File: config.mk
export PLATFORM = ihp-sg13g2
export DESIGN_NAME = alu_core
export DESIGN_NICKNAME = d
export VERILOG_FILES = /design/src/rtl/alu_pkg.sv /design/src/rtl/alu_mult_stage.sv /design/src/rtl/alu_core.sv
export SDC_FILE = /design/constraint.sdc
export NUM_CORES = 1
export LEC_CHECK = 0
export ABC_AREA = 1
export ABC_CLOCK_PERIOD_IN_PS = 2600
export BUFFER_PORTS_ARGS = -buffer_cell sg13g2_buf_2
export CAP_MARGIN = 10
export CORE_ASPECT_RATIO = 1.5
export CORE_MARGIN = 20
export CORE_UTILIZATION = 55
export CTS_CLUSTER_DIAMETER = 30
export DETAILED_ROUTE_END_ITERATION = 7
export PLACE_DENSITY = 0.75
export SYNTH_ARGS = -nofsm -noshare
export SYNTH_HDL_FRONTEND = slang
export SYNTH_SLANG_ARGS = --single-unit
File: constraint.sdc
create_clock -name CLK -period 2.6 [get_ports CLK]
set_input_delay 0.26 -clock CLK [delete_from_list [all_inputs] [get_ports CLK]]
set_output_delay 0.26 -clock CLK [all_outputs]
set_load 0.01 [all_outputs]
File: src/rtl/alu_pkg.sv
// Shared widths, command encodings and operand-requirement decode for the registered ALU.
package alu_pkg;

  localparam int unsigned N     = 8;
  localparam int unsigned CMD_W = 4;

  typedef enum logic [CMD_W-1:0] {
    ArAdd, ArSub, ArAddCin, ArSubCin, ArIncA, ArDecA,
    ArIncB, ArDecB, ArCmp, ArMulInc, ArMulShl
  } arith_cmd_e;

  typedef enum logic [CMD_W-1:0] {
    LgAnd, LgNand, LgOr, LgNor, LgXor, LgXnor, LgNotA,
    LgNotB, LgShrA, LgShlA, LgShrB, LgShlB, LgRolA, LgRorA
  } logic_cmd_e;

  // Required INP_VALID mask; 2'b00 marks a command undefined for that mode.
  function automatic logic [1:0] needs_ops(input logic mode, input logic [CMD_W-1:0] cmd);
    logic [1:0] need;
    need = 2'b00;
    if (mode) begin
      case (cmd)
        ArIncA, ArDecA: need = 2'b01;
        ArIncB, ArDecB: need = 2'b10;
        ArAdd, ArSub, ArAddCin, ArSubCin, ArCmp, ArMulInc, ArMulShl: need = 2'b11;
        default: need = 2'b00;
      endcase
    end else begin
      case (cmd)
        LgNotA, LgShrA, LgShlA: need = 2'b01;
        LgNotB, LgShrB, LgShlB: need = 2'b10;
        LgAnd, LgNand, LgOr, LgNor, LgXor, LgXnor, LgRolA, LgRorA: need = 2'b11;
        default: need = 2'b00;
      endcase
    end
    return need;
  endfunction

endpackage

File: src/rtl/alu_mult_stage.sv
// Two-cycle multiplier: captures the product on start, presents it during the busy cycle.
module alu_mult_stage
  import alu_pkg::*;
(
  input  logic           clk_i,
  input  logic           rst_i,
  input  logic           ce_i,
  input  logic           start_i,
  input  logic           shift_i,
  input  logic [N-1:0]   a_i,
  input  logic [N-1:0]   b_i,
  output logic           busy_o,
  output logic [2*N-1:0] prod_o
);

  localparam int unsigned W = 2 * N;

  logic         busy_q, busy_d;
  logic [W-1:0] prod_q, prod_d;
  logic [N:0]   a_inc, b_inc;
  logic [N-1:0] a_shl;

  always_comb begin
    a_inc  = {1'b0, a_i} + (N+1)'(1);
    b_inc  = {1'b0, b_i} + (N+1)'(1);
    a_shl  = a_i << 1;
    busy_d = busy_q;
    prod_d = prod_q;
    if (ce_i) begin
      if (busy_q) begin
        busy_d = 1'b0;
      end else if (start_i) begin
        busy_d = 1'b1;
        // (A+1)*(B+1) can reach 2^(2N); the result register keeps the low 2N bits.
        prod_d = shift_i ? W'(a_shl) * W'(b_i) : W'(a_inc) * W'(b_inc);
      end
    end
  end

  always_ff @(posedge clk_i) begin
    if (rst_i) begin
      busy_q <= 1'b0;
      prod_q <= '0;
    end else begin
      busy_q <= busy_d;
      prod_q <= prod_d;
    end
  end

  assign busy_o = busy_q;
  assign prod_o = prod_q;

endmodule

File: src/rtl/alu_core.sv
// Registered 8-bit ALU: combinational command decode feeding a single output register bank.
module alu_core
  import alu_pkg::*;
(
  input  logic             CLK,
  input  logic             RST,
  input  logic             CE,
  input  logic             MODE,
  input  logic [CMD_W-1:0] CMD,
  input  logic [1:0]       INP_VALID,
  input  logic [N-1:0]     OPA,
  input  logic [N-1:0]     OPB,
  input  logic             CIN,
  output logic [2*N-1:0]   RES,
  output logic             COUT,
  output logic             OFLOW,
  output logic             G,
  output logic             L,
  output logic             E,
  output logic             ERR
);

  localparam int unsigned W = 2 * N;

  logic [W-1:0] res_q, res_d, op_res, mult_prod, rot;
  logic         cout_q, cout_d, oflow_q, oflow_d, g_q, g_d, l_q, l_d, e_q, e_d, err_q, err_d;
  logic         op_cout, op_oflow, op_g, op_l, op_e, op_err;
  logic         mult_req, mult_shift, mult_busy;
  logic [1:0]   need;
  logic [N:0]   sum;
  logic [N-1:0] lres;

  always_comb begin
    op_res = '0; op_cout = 1'b0; op_oflow = 1'b0;
    op_g = 1'b0; op_l = 1'b0; op_e = 1'b0; op_err = 1'b0;
    mult_req = 1'b0; mult_shift = 1'b0;
    sum = '0; lres = '0; rot = '0;
    need = needs_ops(MODE, CMD);
    if (need == 2'b00 || (INP_VALID & need) != need) begin
      op_err = 1'b1;
    end else if (MODE) begin
      case (arith_cmd_e'(CMD))
        ArAdd:    begin sum = {1'b0, OPA} + {1'b0, OPB}; op_res = W'(sum); op_cout = sum[N]; end
        ArSub:    begin op_res = W'(OPA) - W'(OPB); op_oflow = (OPA < OPB); end
        ArAddCin: begin
          sum     = {1'b0, OPA} + {1'b0, OPB} + (N+1)'(CIN);
          op_res  = W'(sum);
          op_cout = sum[N];
        end
        ArSubCin: begin
          op_res   = W'(OPA) - W'(OPB) - W'(CIN);
          op_oflow = ({1'b0, OPA} < ({1'b0, OPB} + (N+1)'(CIN)));
        end
        ArIncA:   begin sum = {1'b0, OPA} + (N+1)'(1); op_res = W'(sum); op_cout = sum[N]; end
        ArDecA:   begin op_res = W'(OPA) - W'(1); op_oflow = (OPA == '0); end
        ArIncB:   begin sum = {1'b0, OPB} + (N+1)'(1); op_res = W'(sum); op_cout = sum[N]; end
        ArDecB:   begin op_res = W'(OPB) - W'(1); op_oflow = (OPB == '0); end
        ArCmp:    begin op_g = (OPA > OPB); op_l = (OPA < OPB); op_e = (OPA == OPB); end
        ArMulInc: mult_req = 1'b1;
        ArMulShl: begin mult_req = 1'b1; mult_shift = 1'b1; end
        default:  op_err = 1'b1;
      endcase
    end else begin
      case (logic_cmd_e'(CMD))
        LgAnd:   lres = OPA & OPB;
        LgNand:  lres = ~(OPA & OPB);
        LgOr:    lres = OPA | OPB;
        LgNor:   lres = ~(OPA | OPB);
        LgXor:   lres = OPA ^ OPB;
        LgXnor:  lres = ~(OPA ^ OPB);
        LgNotA:  lres = ~OPA;
        LgNotB:  lres = ~OPB;
        LgShrA:  lres = OPA >> 1;
        LgShlA:  lres = OPA << 1;
        LgShrB:  lres = OPB >> 1;
        LgShlB:  lres = OPB << 1;
        // Rotate via a doubled operand so the wrapped bits fall into the kept half.
        LgRolA:  begin rot = {OPA, OPA} << OPB[2:0]; lres = rot[W-1:N]; end
        LgRorA:  begin rot = {OPA, OPA} >> OPB[2:0]; lres = rot[N-1:0]; end
        default: lres = '0;
      endcase
      if ((CMD == LgRolA || CMD == LgRorA) && (|OPB[N-1:3])) begin
        op_err = 1'b1;
      end else begin
        op_res = W'(lres);
      end
    end
  end

  alu_mult_stage u_mult (
    .clk_i   (CLK),
    .rst_i   (RST),
    .ce_i    (CE),
    .start_i (mult_req),
    .shift_i (mult_shift),
    .a_i     (OPA),
    .b_i     (OPB),
    .busy_o  (mult_busy),
    .prod_o  (mult_prod)
  );

  always_comb begin
    res_d = res_q; cout_d = cout_q; oflow_d = oflow_q;
    g_d = g_q; l_d = l_q; e_d = e_q; err_d = err_q;
    if (CE) begin
      if (mult_busy) begin
        // Busy cycle: inputs ignored, the captured product is written with clear flags.
        res_d = mult_prod; cout_d = 1'b0; oflow_d = 1'b0;
        g_d = 1'b0; l_d = 1'b0; e_d = 1'b0; err_d = 1'b0;
      end else begin
        res_d = op_res; cout_d = op_cout; oflow_d = op_oflow;
        g_d = op_g; l_d = op_l; e_d = op_e; err_d = op_err;
      end
    end
  end

  always_ff @(posedge CLK) begin
    if (RST) begin
      res_q <= '0; cout_q <= 1'b0; oflow_q <= 1'b0;
      g_q <= 1'b0; l_q <= 1'b0; e_q <= 1'b0; err_q <= 1'b0;
    end else begin
      res_q <= res_d; cout_q <= cout_d; oflow_q <= oflow_d;
      g_q <= g_d; l_q <= l_d; e_q <= e_d; err_q <= err_d;
    end
  end

  assign RES   = res_q;
  assign COUT  = cout_q;
  assign OFLOW = oflow_q;
  assign G     = g_q;
  assign L     = l_q;
  assign E     = e_q;
  assign ERR   = err_q;

endmodule

## Word-level counts from Yosys, hierarchy flattened

Memory sizes are Yosys's and may differ from the RTL's.
Index checks and enable logic that the tools add are counted.

- Bits in read-only memories: 64
- Logic and storage cells: 104
- Memories: 2
- Bits in registers: 39

Memories:

| name | depth | bits a word | read ports | clocked after Yosys merged registers in | wr ports | line | text |
|---|---|---|---|---|---|---|---|
| (no name shown) | 16 | 2 | 1 | 0 | 0 | alu_pkg.sv:22 | `case (cmd)` |
| (no name shown) | 16 | 2 | 1 | 0 | 0 | alu_pkg.sv:29 | `case (cmd)` |

- Shift-type cells: 2
- Reduce and logical (&&, ||, !) cells: 11
- Eq/ne operators: 15
- Magnitude comparators: 3
- Add/sub/neg operators: 9
- Multipliers: 2
- Bitwise operators: 10
- Mux-type cells: 41

Operators with widths:

| cell | count |
|---|---|
| 16-bit one-hot mux with 8 select lines | 1 |
| 8-bit one-hot mux with 14 select lines | 1 |
| 16-bit two-way mux | 4 |
| 8-bit inverter | 5 |
| 1-bit two-way mux | 31 |
| 4-bit equality test, second input constant | 6 |
| 8-bit by 1-bit adder with 9-bit output, second input constant | 2 |
| 8-bit by 1-bit subtractor with 9-bit output, second input constant | 2 |
| 4-bit by 3-bit equality test with 1-bit output, second input constant | 4 |
| 8-bit zero test | 2 |
| 9-bit by 9-bit multiplier with 16-bit output | 1 |
| 16-bit by 3-bit << shifter with 16-bit output | 1 |
| 16-bit by 3-bit >> shifter with 8-bit output | 1 |
| 7-bit by 8-bit multiplier with 15-bit output | 1 |
| 11-bit OR reduction | 1 |
| 9-bit by 2-bit subtractor with 10-bit output | 1 |
| 8-bit by 1-bit adder with 9-bit output | 1 |
| 8-bit by 8-bit adder with 9-bit output | 1 |
| 9-bit by 1-bit adder with 9-bit output | 1 |
| 8-bit by 9-bit less-than comparator with 1-bit output | 1 |
| 8-bit by 8-bit subtractor with 9-bit output | 1 |
| 8-bit bitwise AND | 1 |
| 4-bit by 2-bit equality test with 1-bit output, second input constant | 2 |
| 8-bit equality test | 1 |
| other kinds (18) | 20 |

## Longest topological paths before layout

Gate-level depths: netlist (run 1).
An unclocked memory read counts as a cell.

- Word-level depth: 8
- Depth in mapped cells: 38
- Mapped depth without buffers: 36

## Hierarchy

From an unflattened synthesis (run 1), not the netlist that was laid out.

- Cell total of the unflattened synthesis: 1661
- Area total of the unflattened synthesis: 16455.4 um2

By module, submodules not included:

| module | times used | cells each | area an instance (um2) |
|---|---|---|---|
| alu_mult_stage | 1 | 933 | 9381.8 |
| alu_core | 1 | 728 | 7073.6 |

## Worst setup path before layout (run 1)

No wires, ideal clock.

- Path kind: input to register
- From: in OPB[2]
- To: reg u_mult.prod_q[15], in the netlist u_mult.prod_o[15]
- Data arrival time: 2.633 ns
- Path slack: -0.157 ns
- Cell stages on the path: 30
- Path buffers: 2
- Data required time: 2.476 ns
- Path through: buf_4 > inv_1 > nor3_2 > nand3_1 > buf_4 > nor2_2 > nand2_2 > inv_4 > nand2_1 > o21ai_1 > xor2_1 > xnor2_1 > a21o_1 > xor2_1 > xnor2_1 > nand2b_1 > nand2_2 > nand2_1 > nand2_1 > xnor2_1 > nand3_1 > nand2_2 > nand2_2 > nand2_2 > nand2_2 > nor2_2 > nand2_2 > nand2_2 > nand2_2 > a21oi_2

- Longest elaborated chain between the ends: 3

Ends and longest elaborated chain:

| element | line | text |
|---|---|---|
| start, declared | alu_core.sv:12 | `input logic [N-1:0] OPB,` |
| 8-bit by 1-bit adder with 9-bit output | alu_mult_stage.sv:25 | `b_inc = {1'b0, b_i} + (N+1)'(1);` |
| 9-bit by 9-bit multiplier with 16-bit output | alu_mult_stage.sv:35 | `prod_d = shift_i ? W'(a_shl) * W'(b_i) : W'(a_inc) * W'(b_inc);` |
| 16-bit two-way mux (*) | alu_mult_stage.sv:35 |  |
| end signal, assigned | alu_mult_stage.sv:46 | `prod_q <= prod_d;` |
| end, declared | alu_mult_stage.sv:19 | `logic [W-1:0] prod_q, prod_d;` |

Every way passes the cells marked *; elsewhere a longest branch is shown, timed or not.
A chain may end at the register's enable or synchronous reset.

## Final worst setup path (run 1)

- From: in OPA[0]
- To: reg u_mult.prod_q[14], in the netlist u_mult.prod_o[14]

- Longest elaborated chain between the ends: 3

Ends and longest elaborated chain:

| element | line | text |
|---|---|---|
| start, declared | alu_core.sv:11 | `input logic [N-1:0] OPA,` |
| 8-bit by 1-bit adder with 9-bit output | alu_mult_stage.sv:24 | `a_inc = {1'b0, a_i} + (N+1)'(1);` |
| 9-bit by 9-bit multiplier with 16-bit output | alu_mult_stage.sv:35 |  |
| 16-bit two-way mux (*) | alu_mult_stage.sv:35 |  |

Marked as above.

==> metrics.cfg, run 1 <==
[clock_tree]
clock-sinks=39
clockRootBuffer=buf_8
holdBufCountCts=0
cts_tree=done
clock_latency_ps=170
clk_pin_slew_ps=30
clockBufferDepth=2
numCtsBuffers=9
cts_htree_levels=3

[setup_path]
path_buf_inv=5
critical_path_arrival_ps=2950
cp-start-kind=primary input
cp_slowest_cell=nand4_1
ff2ff_setup_slack_ps=1270
crit_top_cell=nand2_2
path_max_fanout=5
crit_path_max_incr_delay_ps=170
worstPathRequired_ps=2650
crit_family=simple AND/OR/NAND/NOR gates
crit_type=primary input to flip-flop
reg2regPathDepth=7
critPathCaptureType=flip-flop
r2r-end=u_mult.prod_o[7]
timing.rr.start=u_mult.busy_o

[route]
dr.pass1.iters=5
wl_per_cell_um=20.8
drc_errors=0
drt-initial-drc-count=1268
vias=12800
routed_via_density=5.77
routed_wirelength_um=46100
ant_nets=0

[power]
cellLeakagePower_nw=623
peakVddDrop_uv=4240
p_total_mw=3.88
cellPowerDensity_nw_per_um2=187

[grt]
overflow=0
antenna_found_initial=0
grt_use_total=0.133
grt_first_pass_wirelength_um=70800
grt_max_degree=9
grt_pass1_vias=11300

[placed_design]
postPlaceCellArea_sq_um=19600
io_buffers=48
place_hpwl_um=38200
place_ws_ps=-428
gp_congestion=0.562

[floorplanning]
ios=49
fp.coreArea_sq_um=29100
die_h_um=251
nWellTaps=0
die_area_sq_um=45300
start_util=0.559
rows=55
die_width_um=180

[final_layout]
diodes=0
design.final.nets=2240
fill_cells=1607
multi_input_area_sq_um=12400
syn2layout_area_growth_pct=27.2
drive_above_1_share=0.101
seq_area_sq_um=1910
fin_area_sq_um=20700
final_util=0.711

[yosys]
syn-mean-instance-area_sq_um=9.76
synth_top_cell_by_area=nand2_1
synthTopCellsByArea=nand2_1, dfrbpq_1, nor2_1
yosys.area.top_type_share=0.143
yosysSeqAreaShare=0.117
yosysMostFrequentCell=nand2_1
ys_seq_elements=39
yosysUniqueCellTypes=35
synthesis.area_sq_um=16300
synthTopCellsByCount=nand2_1, nor2_1, inv_1, a21oi_1, nand3_1
ys_warn_count=1
synthCells=1668
ys.flop_type=dfrbpq_1

[sta]
fin_ws_ps=-299
tightest_slew_ps=412
fmax_mhz=345
relSlewSlack=0.836
fin_crit_sh=1.11
rsz0062_at_grt=yes
finalHoldViolCount=0
final-setup-viol-count=7
drv_slew=0
fin_crit_ps=2900
finalClockSkew_ps=1.93
drv_fanout=0

[run]
maxCapViolations=0

[run_status]
violations=setup timing
status=finished with violations

[hold_path]
min-delay-start=RST
worst_hold_path_type=primary input to flip-flop
hold_end=RES[15]
hold_depth=2

==> kinds of logic (layout without fill, tap and decap cells) <==
logic type      Yosys count  count (layout)  share of synthesized area
other cells               1              39                   0.000446
compound gates          310             310                      0.187
buf+inv                 317             823                      0.135
xor+xnor                148             148                      0.132
flops                    39              39                      0.117
mux                       1               1                    0.00111
simple gates            852             852                      0.427
==> report_power, final <==
group	internal, mW	total [mW]	switching [mW]
Sequential	0.830	0.835	0.00505
Clock	0.255	0.405	0.150
Combinational	1.16	2.64	1.48
==> final cells by class <==
class | instances | share of cell area
Clock buffer | 9 | 0.0102
Clock inverter | 1 | 0.000263
Inverter | 226 | 0.0612
Multi-Input combinational cell | 1311 | 0.597
Sequential cell | 39 | 0.0922
Tie cell | 39 | 0.0137
Timing Repair Buffer | 587 | 0.226
==> stage by stage <==
step	std cells	hold WS, ps	TNS (ps)
floorplan	1706	284	-338
global placement	2139	292	-1980
detailed placement	2139	298	-2970
CTS	2190	248	-795
global route	2212	246	-3390
finish	2212	250	-1650
==> layer usage <==
metal	up-vias	wire, um	global-route usage
Metal1	6427	-	-
Metal2	5450	22000	0.369
Metal3	879	17100	0.172
Metal4	12	6930	0.0184
Metal5	-	67	0
==> worst max path at each step <==
stage | startpoint | end | slack [ps] | depth (start not counted)
3_3_place_gp | OPA[1] | u_mult.prod_o[14] | -310 | 30
5_1_grt | OPB[0] | u_mult.prod_o[15] | -530 | 34
4_1_cts | OPB[1] | u_mult.prod_o[14] | -170 | 28
6_report | OPA[0] | u_mult.prod_o[14] | -300 | 30
2_1_floorplan | OPB[1] | u_mult.prod_o[14] | -140 | 27
3_5_place_dp | OPB[0] | u_mult.prod_o[15] | -430 | 29
==> worst register-to-register path, stage delays in order (launching register included) <==
cell and delay [ps]:
dfrbpq_1 210, inv_1 90, nand4_1 160, a21oi_1 140
buf_1 200, buf_1 220, o21ai_1 120, a21oi_2 70
==> repair_timing <==
| item | in CTS | in global routing |
|---|---|---|
| setup buffers | 42 | 25 |
| pin swaps | 41 | 65 |
| endpoints found under the setup margin | 7 | 24 |
| gates resized for setup | 32 | 49 |
==> cell usage in the layout (no fill, tap or decap), types with 42 or more instances in the layout <==
cell / n
nor2_1: 209
o21ai_1: 91
buf_2: 73
nand3_1: 118
xor2_1: 47
a21oi_1: 133
nand2_1: 297
nand2_2: 68
xnor2_1: 101
inv_1: 212
a22oi_1: 42
buf_1: 498
No activity file was read; power rests on OpenSTA's default activity.
==> inputs of run 2 (changes only) <==
Settings changed: CORE_UTILIZATION 55 to 35, PLACE_DENSITY 0.75 to default.
==> run 2 against run 1 <==
- largest power group unchanged
- the run still ends with setup timing unresolved
- global-route usage is 3.9 points lower
- sequential power barely moved
- utilization down 26 points
- first-iteration DRC count fell by 17%
==> metrics.cfg, run 2 (synthesized netlist as in run 1, its figures left out) <==
[run_status]
status=finished with violations  ; unchanged
violations=setup timing  ; unchanged

[floorplanning]
rows=69  ; was 55
fp.coreArea_sq_um=45800  ; was 29,100 sq um
ios=49  ; unchanged
die_h_um=304  ; was 251 um
die_width_um=216  ; was 180 um
die_area_sq_um=65700  ; was 45,300 sq um
nWellTaps=0  ; unchanged
start_util=0.355  ; was 0.559

[clock_tree]
numCtsBuffers=9  ; unchanged
clk_pin_slew_ps=30  ; about the same
cts_htree_levels=3  ; unchanged
clockRootBuffer=buf_8  ; unchanged
clockBufferDepth=2  ; unchanged
clock-sinks=39  ; unchanged
cts_tree=done  ; unchanged
clock_latency_ps=170  ; about the same

[setup_path]
timing.rr.start=u_mult.busy_o  ; unchanged
ff2ff_setup_slack_ps=1230  ; was 1270 ps
crit_top_cell=nand2_2  ; unchanged
crit_cells=29  ; was 30
crit_path_max_incr_delay_ps=190  ; was 170 ps
critPathCaptureType=flip-flop  ; unchanged
crit_type=primary input to flip-flop  ; unchanged
endpoint=u_mult.prod_o[14]  ; unchanged
crit_family=simple AND/OR/NAND/NOR gates  ; unchanged
critPathLaunch=OPA[0]  ; unchanged
worstPathRequired_ps=2650  ; about the same
r2r-end=u_mult.prod_o[10]  ; was u_mult.prod_o[7]
path_buf_inv=5  ; unchanged
cp-start-kind=primary input  ; unchanged
path_max_fanout=5  ; unchanged
cp_slowest_cell=xor2_1  ; was nand4_1
critical_path_arrival_ps=2980  ; was 2950 ps
reg2regPathDepth=8  ; was 7

[final_layout]
final_common_cell=buf_1  ; unchanged
design.final.nets=2234  ; was 2,240
final_cell_mix=buf_1, nand2_1, inv_1  ; unchanged
drive_above_1_share=0.116  ; was 0.101
diodes=0  ; unchanged
final_util=0.452  ; was 0.711
fin_area_sq_um=20700  ; unchanged
instances_no_fill=2206  ; was 2,212
syn2layout_area_growth_pct=27.2  ; unchanged

[power]
cellLeakagePower_nw=1630  ; was 623 nW
p_total_mw=3.84  ; was 3.88 mW
cellPowerDensity_nw_per_um2=185  ; was 187 nW/um^2
peakVddDrop_uv=8680  ; was 4240 uV

[placed_design]
io_buffers=48  ; unchanged
gp_congestion=0.568  ; was 0.562
place_hpwl_um=41000  ; was 38,200 um
dp_cells=2158  ; was 2,139
place_ws_ps=-483  ; was -428 ps
postPlaceCellArea_sq_um=19800  ; was 19,600 sq um

[sta]
final-setup-viol-count=7  ; unchanged
drv_slew=0  ; unchanged
fin_ws_ps=-324  ; was -299 ps
whs_ps=248  ; was 250 ps
drv_fanout=0  ; unchanged
fin_crit_sh=1.12  ; was 1.11
fmax_mhz=342  ; was 345 MHz
rsz0062_at_grt=yes  ; unchanged
tightest_slew_ps=420  ; was 412 ps
fin_crit_ps=2920  ; was 2900 ps
finalHoldViolCount=0  ; unchanged
finalClockSkew_ps=3.73  ; was 1.93 ps
relSlewSlack=0.832  ; was 0.836
setup_tns_ps=-1600  ; was -1650 ps

[route]
dr.pass1.iters=5  ; unchanged
drc_errors=0  ; unchanged
vias=12700  ; was 12,800
routed_via_density=5.76  ; was 5.77
drt-initial-drc-count=1049  ; was 1,268
wl_per_cell_um=21.7  ; was 20.8 um
routed_wirelength_um=47900  ; was 46,100 um
ant_nets=0  ; unchanged

[grt]
overflow=0  ; unchanged
antenna_found_initial=0  ; unchanged
grt_max_degree=9  ; unchanged
grt_use_total=0.0937  ; was 0.133
grt_pass1_vias=11400  ; was 11,300
grt_first_pass_wirelength_um=72900  ; was 70,800 um

[run]
maxCapViolations=0  ; unchanged

[hold_path]
worst_hold_path_type=primary input to flip-flop  ; unchanged

run 2: cell count changes in the layout (fill, tap and decap cells not counted), moves of 15 or more:
cell,before,now
buf_2,73,88
nand2_2,68,83
buf_1,498,479
nand2_1,297,282
run 2: per-layer routing:
metal / track usage / vias to the layer above / wire length (um) / share of wire
Metal4: 0.00895 / 17 / 5640 / 0.12
Metal1: - / 6394 / - / -
Metal3: 0.124 / 704 / 17700 / 0.37
Metal5: 0 / - / 78 / 0.0016
Metal2: 0.259 / 5591 / 24500 / 0.51
run 2: worst min path at each step:
| stage | from | end | slack [ps] | cells past startpoint |
|---|---|---|---|---|
| global route | RST | OFLOW | 240 | 2 |
| detailed placement | E | E | 300 | 2 |
| CTS | RST | OFLOW | 240 | 2 |
| finish | RST | OFLOW | 250 | 2 |
| floorplan | u_mult.prod_o[10] | u_mult.prod_o[10] | 280 | 2 |
| global placement | OFLOW | OFLOW | 290 | 2 |
run 2: timing repair:
item	CTS	global route
resized for setup	26	80
hold buffers	0	0
endpoints found under the setup margin	7	23
hold endpoints to repair	0	0
gates cloned	0	0
setup buffers	21	23
pin swaps	38	79
run 2: final cells by class:
type | count | area, sq um
clock buffers | 9 | 212
clock inverters | 1 | 5.44
fillers | 3081 | 25100
inverters | 226 | 1260
multi-input cells | 1311 | 12400
flip-flops and latches | 39 | 1910
tie cells | 39 | 283
repair buffers | 581 | 4600
run 2: where the power goes:
part / internal, mW / switching (mW)
Combinational: 1.11 / 1.48
Clock: 0.255 / 0.156
Sequential: 0.830 / 0.00562
Total: 2.20 / 1.64
run 2: worst reg2reg max path: stages, from the launching register on:
cell and delay, ps:
dfrbpq_1 210, inv_1 80, nand4_1 150, a21oi_1 170, inv_1 170, buf_1 180
a21oi_1 110, o21ai_1 90, a21oi_1 80
==> inputs of run 3 (changes only) <==
Settings changed: REMOVE_ABC_BUFFERS from default to 1.
==> run 3 against run 2 <==
- the flow still finishes with violations (setup timing)
- worst setup slack got worse by 25 ps
- non-clock buffer count increased by 16
- utilization increased by 0.35 points
- die area unchanged
- via count decreased by 0.19%
- sequential share of layout area decreased by 0.071 points
- clock power increased by 4.9%
- critical endpoint is now u_mult.prod_o[11]
- highest routed layer unchanged
==> metrics.cfg, run 3 (synthesized netlist as in run 1, its figures left out) <==
[clock_tree]
cts_htree_levels=3  ; unchanged
cts_tree=done  ; unchanged
holdBufCountCts=0  ; unchanged
numCtsBuffers=9  ; unchanged
clock-sinks=39  ; unchanged
clockRootBuffer=buf_8  ; unchanged
clk_pin_slew_ps=30  ; about the same
clockBufferDepth=2  ; unchanged
clock_latency_ps=180  ; was 170 ps

[hold_path]
min-delay-start=RST  ; unchanged
hold_end=E  ; was OFLOW
hold_depth=2  ; unchanged
worst_hold_path_type=primary input to flip-flop  ; unchanged

[grt]
grt_max_degree=9  ; unchanged
antenna_found_initial=0  ; unchanged
grt_pass1_vias=11400  ; about the same
grt_use_total=0.0969  ; was 0.0937
grt_first_pass_wirelength_um=74700  ; was 72,900 um
overflow=0  ; unchanged

[setup_path]
path_max_fanout=4  ; was 5
crit_path_max_incr_delay_ps=200  ; was 190 ps
crit_type=primary input to flip-flop  ; unchanged
critPathCaptureType=flip-flop  ; unchanged
timing.rr.start=u_mult.busy_o  ; unchanged
crit_top_cell=nand2_2  ; unchanged
ff2ff_setup_slack_ps=1180  ; was 1230 ps
cp-start-kind=primary input  ; unchanged
worstPathRequired_ps=2650  ; about the same
critical_path_arrival_ps=3000  ; was 2980 ps
cp_slowest_cell=xor2_1  ; unchanged
reg2regPathDepth=7  ; was 8
r2r-end=u_mult.prod_o[12]  ; was u_mult.prod_o[10]

[sta]
fin_crit_ps=2950  ; was 2920 ps
tightest_slew_ps=443  ; was 420 ps
fmax_mhz=339  ; was 342 MHz
rsz0062_at_grt=yes  ; unchanged
final-setup-viol-count=7  ; unchanged
fin_crit_sh=1.13  ; was 1.12
finalHoldViolCount=0  ; unchanged
relSlewSlack=0.823  ; was 0.832
fin_ws_ps=-349  ; was -324 ps
whs_ps=259  ; was 248 ps
drv_fanout=0  ; unchanged
finalClockSkew_ps=5.10  ; was 3.73 ps
setup_tns_ps=-1840  ; was -1600 ps
drv_slew=0  ; unchanged

[route]
ant_nets=0  ; unchanged
routed_via_density=5.71  ; was 5.76
dr.pass1.iters=4  ; was 5
drt-initial-drc-count=1060  ; was 1,049
drc_errors=0  ; unchanged
vias=12700  ; about the same
routed_wirelength_um=49300  ; was 47,900 um
wl_per_cell_um=22.2  ; was 21.7 um

[final_layout]
final_common_cell=buf_1  ; unchanged
diodes=0  ; unchanged
final_util=0.456  ; was 0.452
syn2layout_area_growth_pct=28.2  ; was 27.2%
final_cell_mix=buf_1, nand2_1, inv_1  ; unchanged
design.final.nets=2250  ; was 2,234
drive_above_1_share=0.113  ; was 0.116
fill_cells=3110  ; was 3,081

[floorplanning]
start_util=0.355  ; unchanged
rows=69  ; unchanged
nWellTaps=0  ; unchanged
die_h_um=304  ; unchanged
ios=49  ; unchanged
fp.coreArea_sq_um=45800  ; unchanged
die_width_um=216  ; unchanged
die_area_sq_um=65700  ; unchanged

[run_status]
violations=setup timing  ; unchanged
status=finished with violations  ; unchanged

[power]
cellPowerDensity_nw_per_um2=187  ; was 185 nW/um^2
cellLeakagePower_nw=1610  ; was 1630 nW
peakVddDrop_uv=7330  ; was 8680 uV

[placed_design]
place_hpwl_um=42300  ; was 41,000 um
gp_congestion=0.568  ; about the same
io_buffers=48  ; unchanged

[run]
maxCapViolations=0  ; unchanged

[run 3: critical path, delay by kind of cell]
kind	cells	cell delay, ps
AOI/OAI and AO/OA	5	460
xor gates and xnor gates	5	820
buffers and inverters	7	570
and+or+nand+nor	12	880
[run 3: worst max path at each step]
stage,from,to,slack (ps),depth (start not counted)
global placement,OPB[2],u_mult.prod_o[15],-420,28
detailed placement,OPB[0],u_mult.prod_o[15],-520,36
CTS,OPB[0],u_mult.prod_o[12],-220,26
global route,OPA[5],u_mult.prod_o[15],-580,27
floorplan,OPB[2],u_mult.prod_o[14],-290,26
finish,OPB[0],u_mult.prod_o[11],-350,29
[run 3: layer usage]
layer / vias to the layer above / GRT usage / wire length (um)
Metal4: 12 / 0.0284 / 7740
Metal5: - / 0 / 34
Metal2: 5470 / 0.258 / 24400
Metal3: 760 / 0.121 / 17100
Metal1: 6440 / - / -
[run 3: stage by stage]
| step | power [mW] | std cells | cell area [sq um] | worst slack (ps) |
|---|---|---|---|---|
| 5_1_grt | 4.20 | 2222 | 20900 | -581 |
| 6_report | 3.90 | 2222 | 20900 | -349 |
| 3_5_place_dp | 3.26 | 2173 | 19900 | -520 |
| 2_1_floorplan | 2.30 | 1615 | 15600 | -287 |
| 4_1_cts | 3.77 | 2205 | 20500 | -224 |
| 3_3_place_gp | 3.19 | 2173 | 19900 | -417 |
[run 3: cell type report]
class                      count  area, sq um  share of cell area
clock buffer                   9          212              0.0102
timing repair buffer         597         4790               0.229
inverter                     226         1260              0.0606
tie                           39          283              0.0136
sequential                    39         1910              0.0915
multi-input combinational   1311        12400               0.595
clock inverter                 1         5.44            0.000261
[run 3: power by group]
group	total (mW)	internal, mW	switching [mW]
clock network	0.432	0.255	0.176
registers	0.835	0.829	0.00570
logic	2.64	1.15	1.49
[run 3: what timing repair did]
item / in CTS / in global routing
setup endpoints to repair: 16 / 24
setup buffers: 22 / 19
resized for setup: 45 / 48
cloned: 0 / 0
pin swaps: 19 / 41
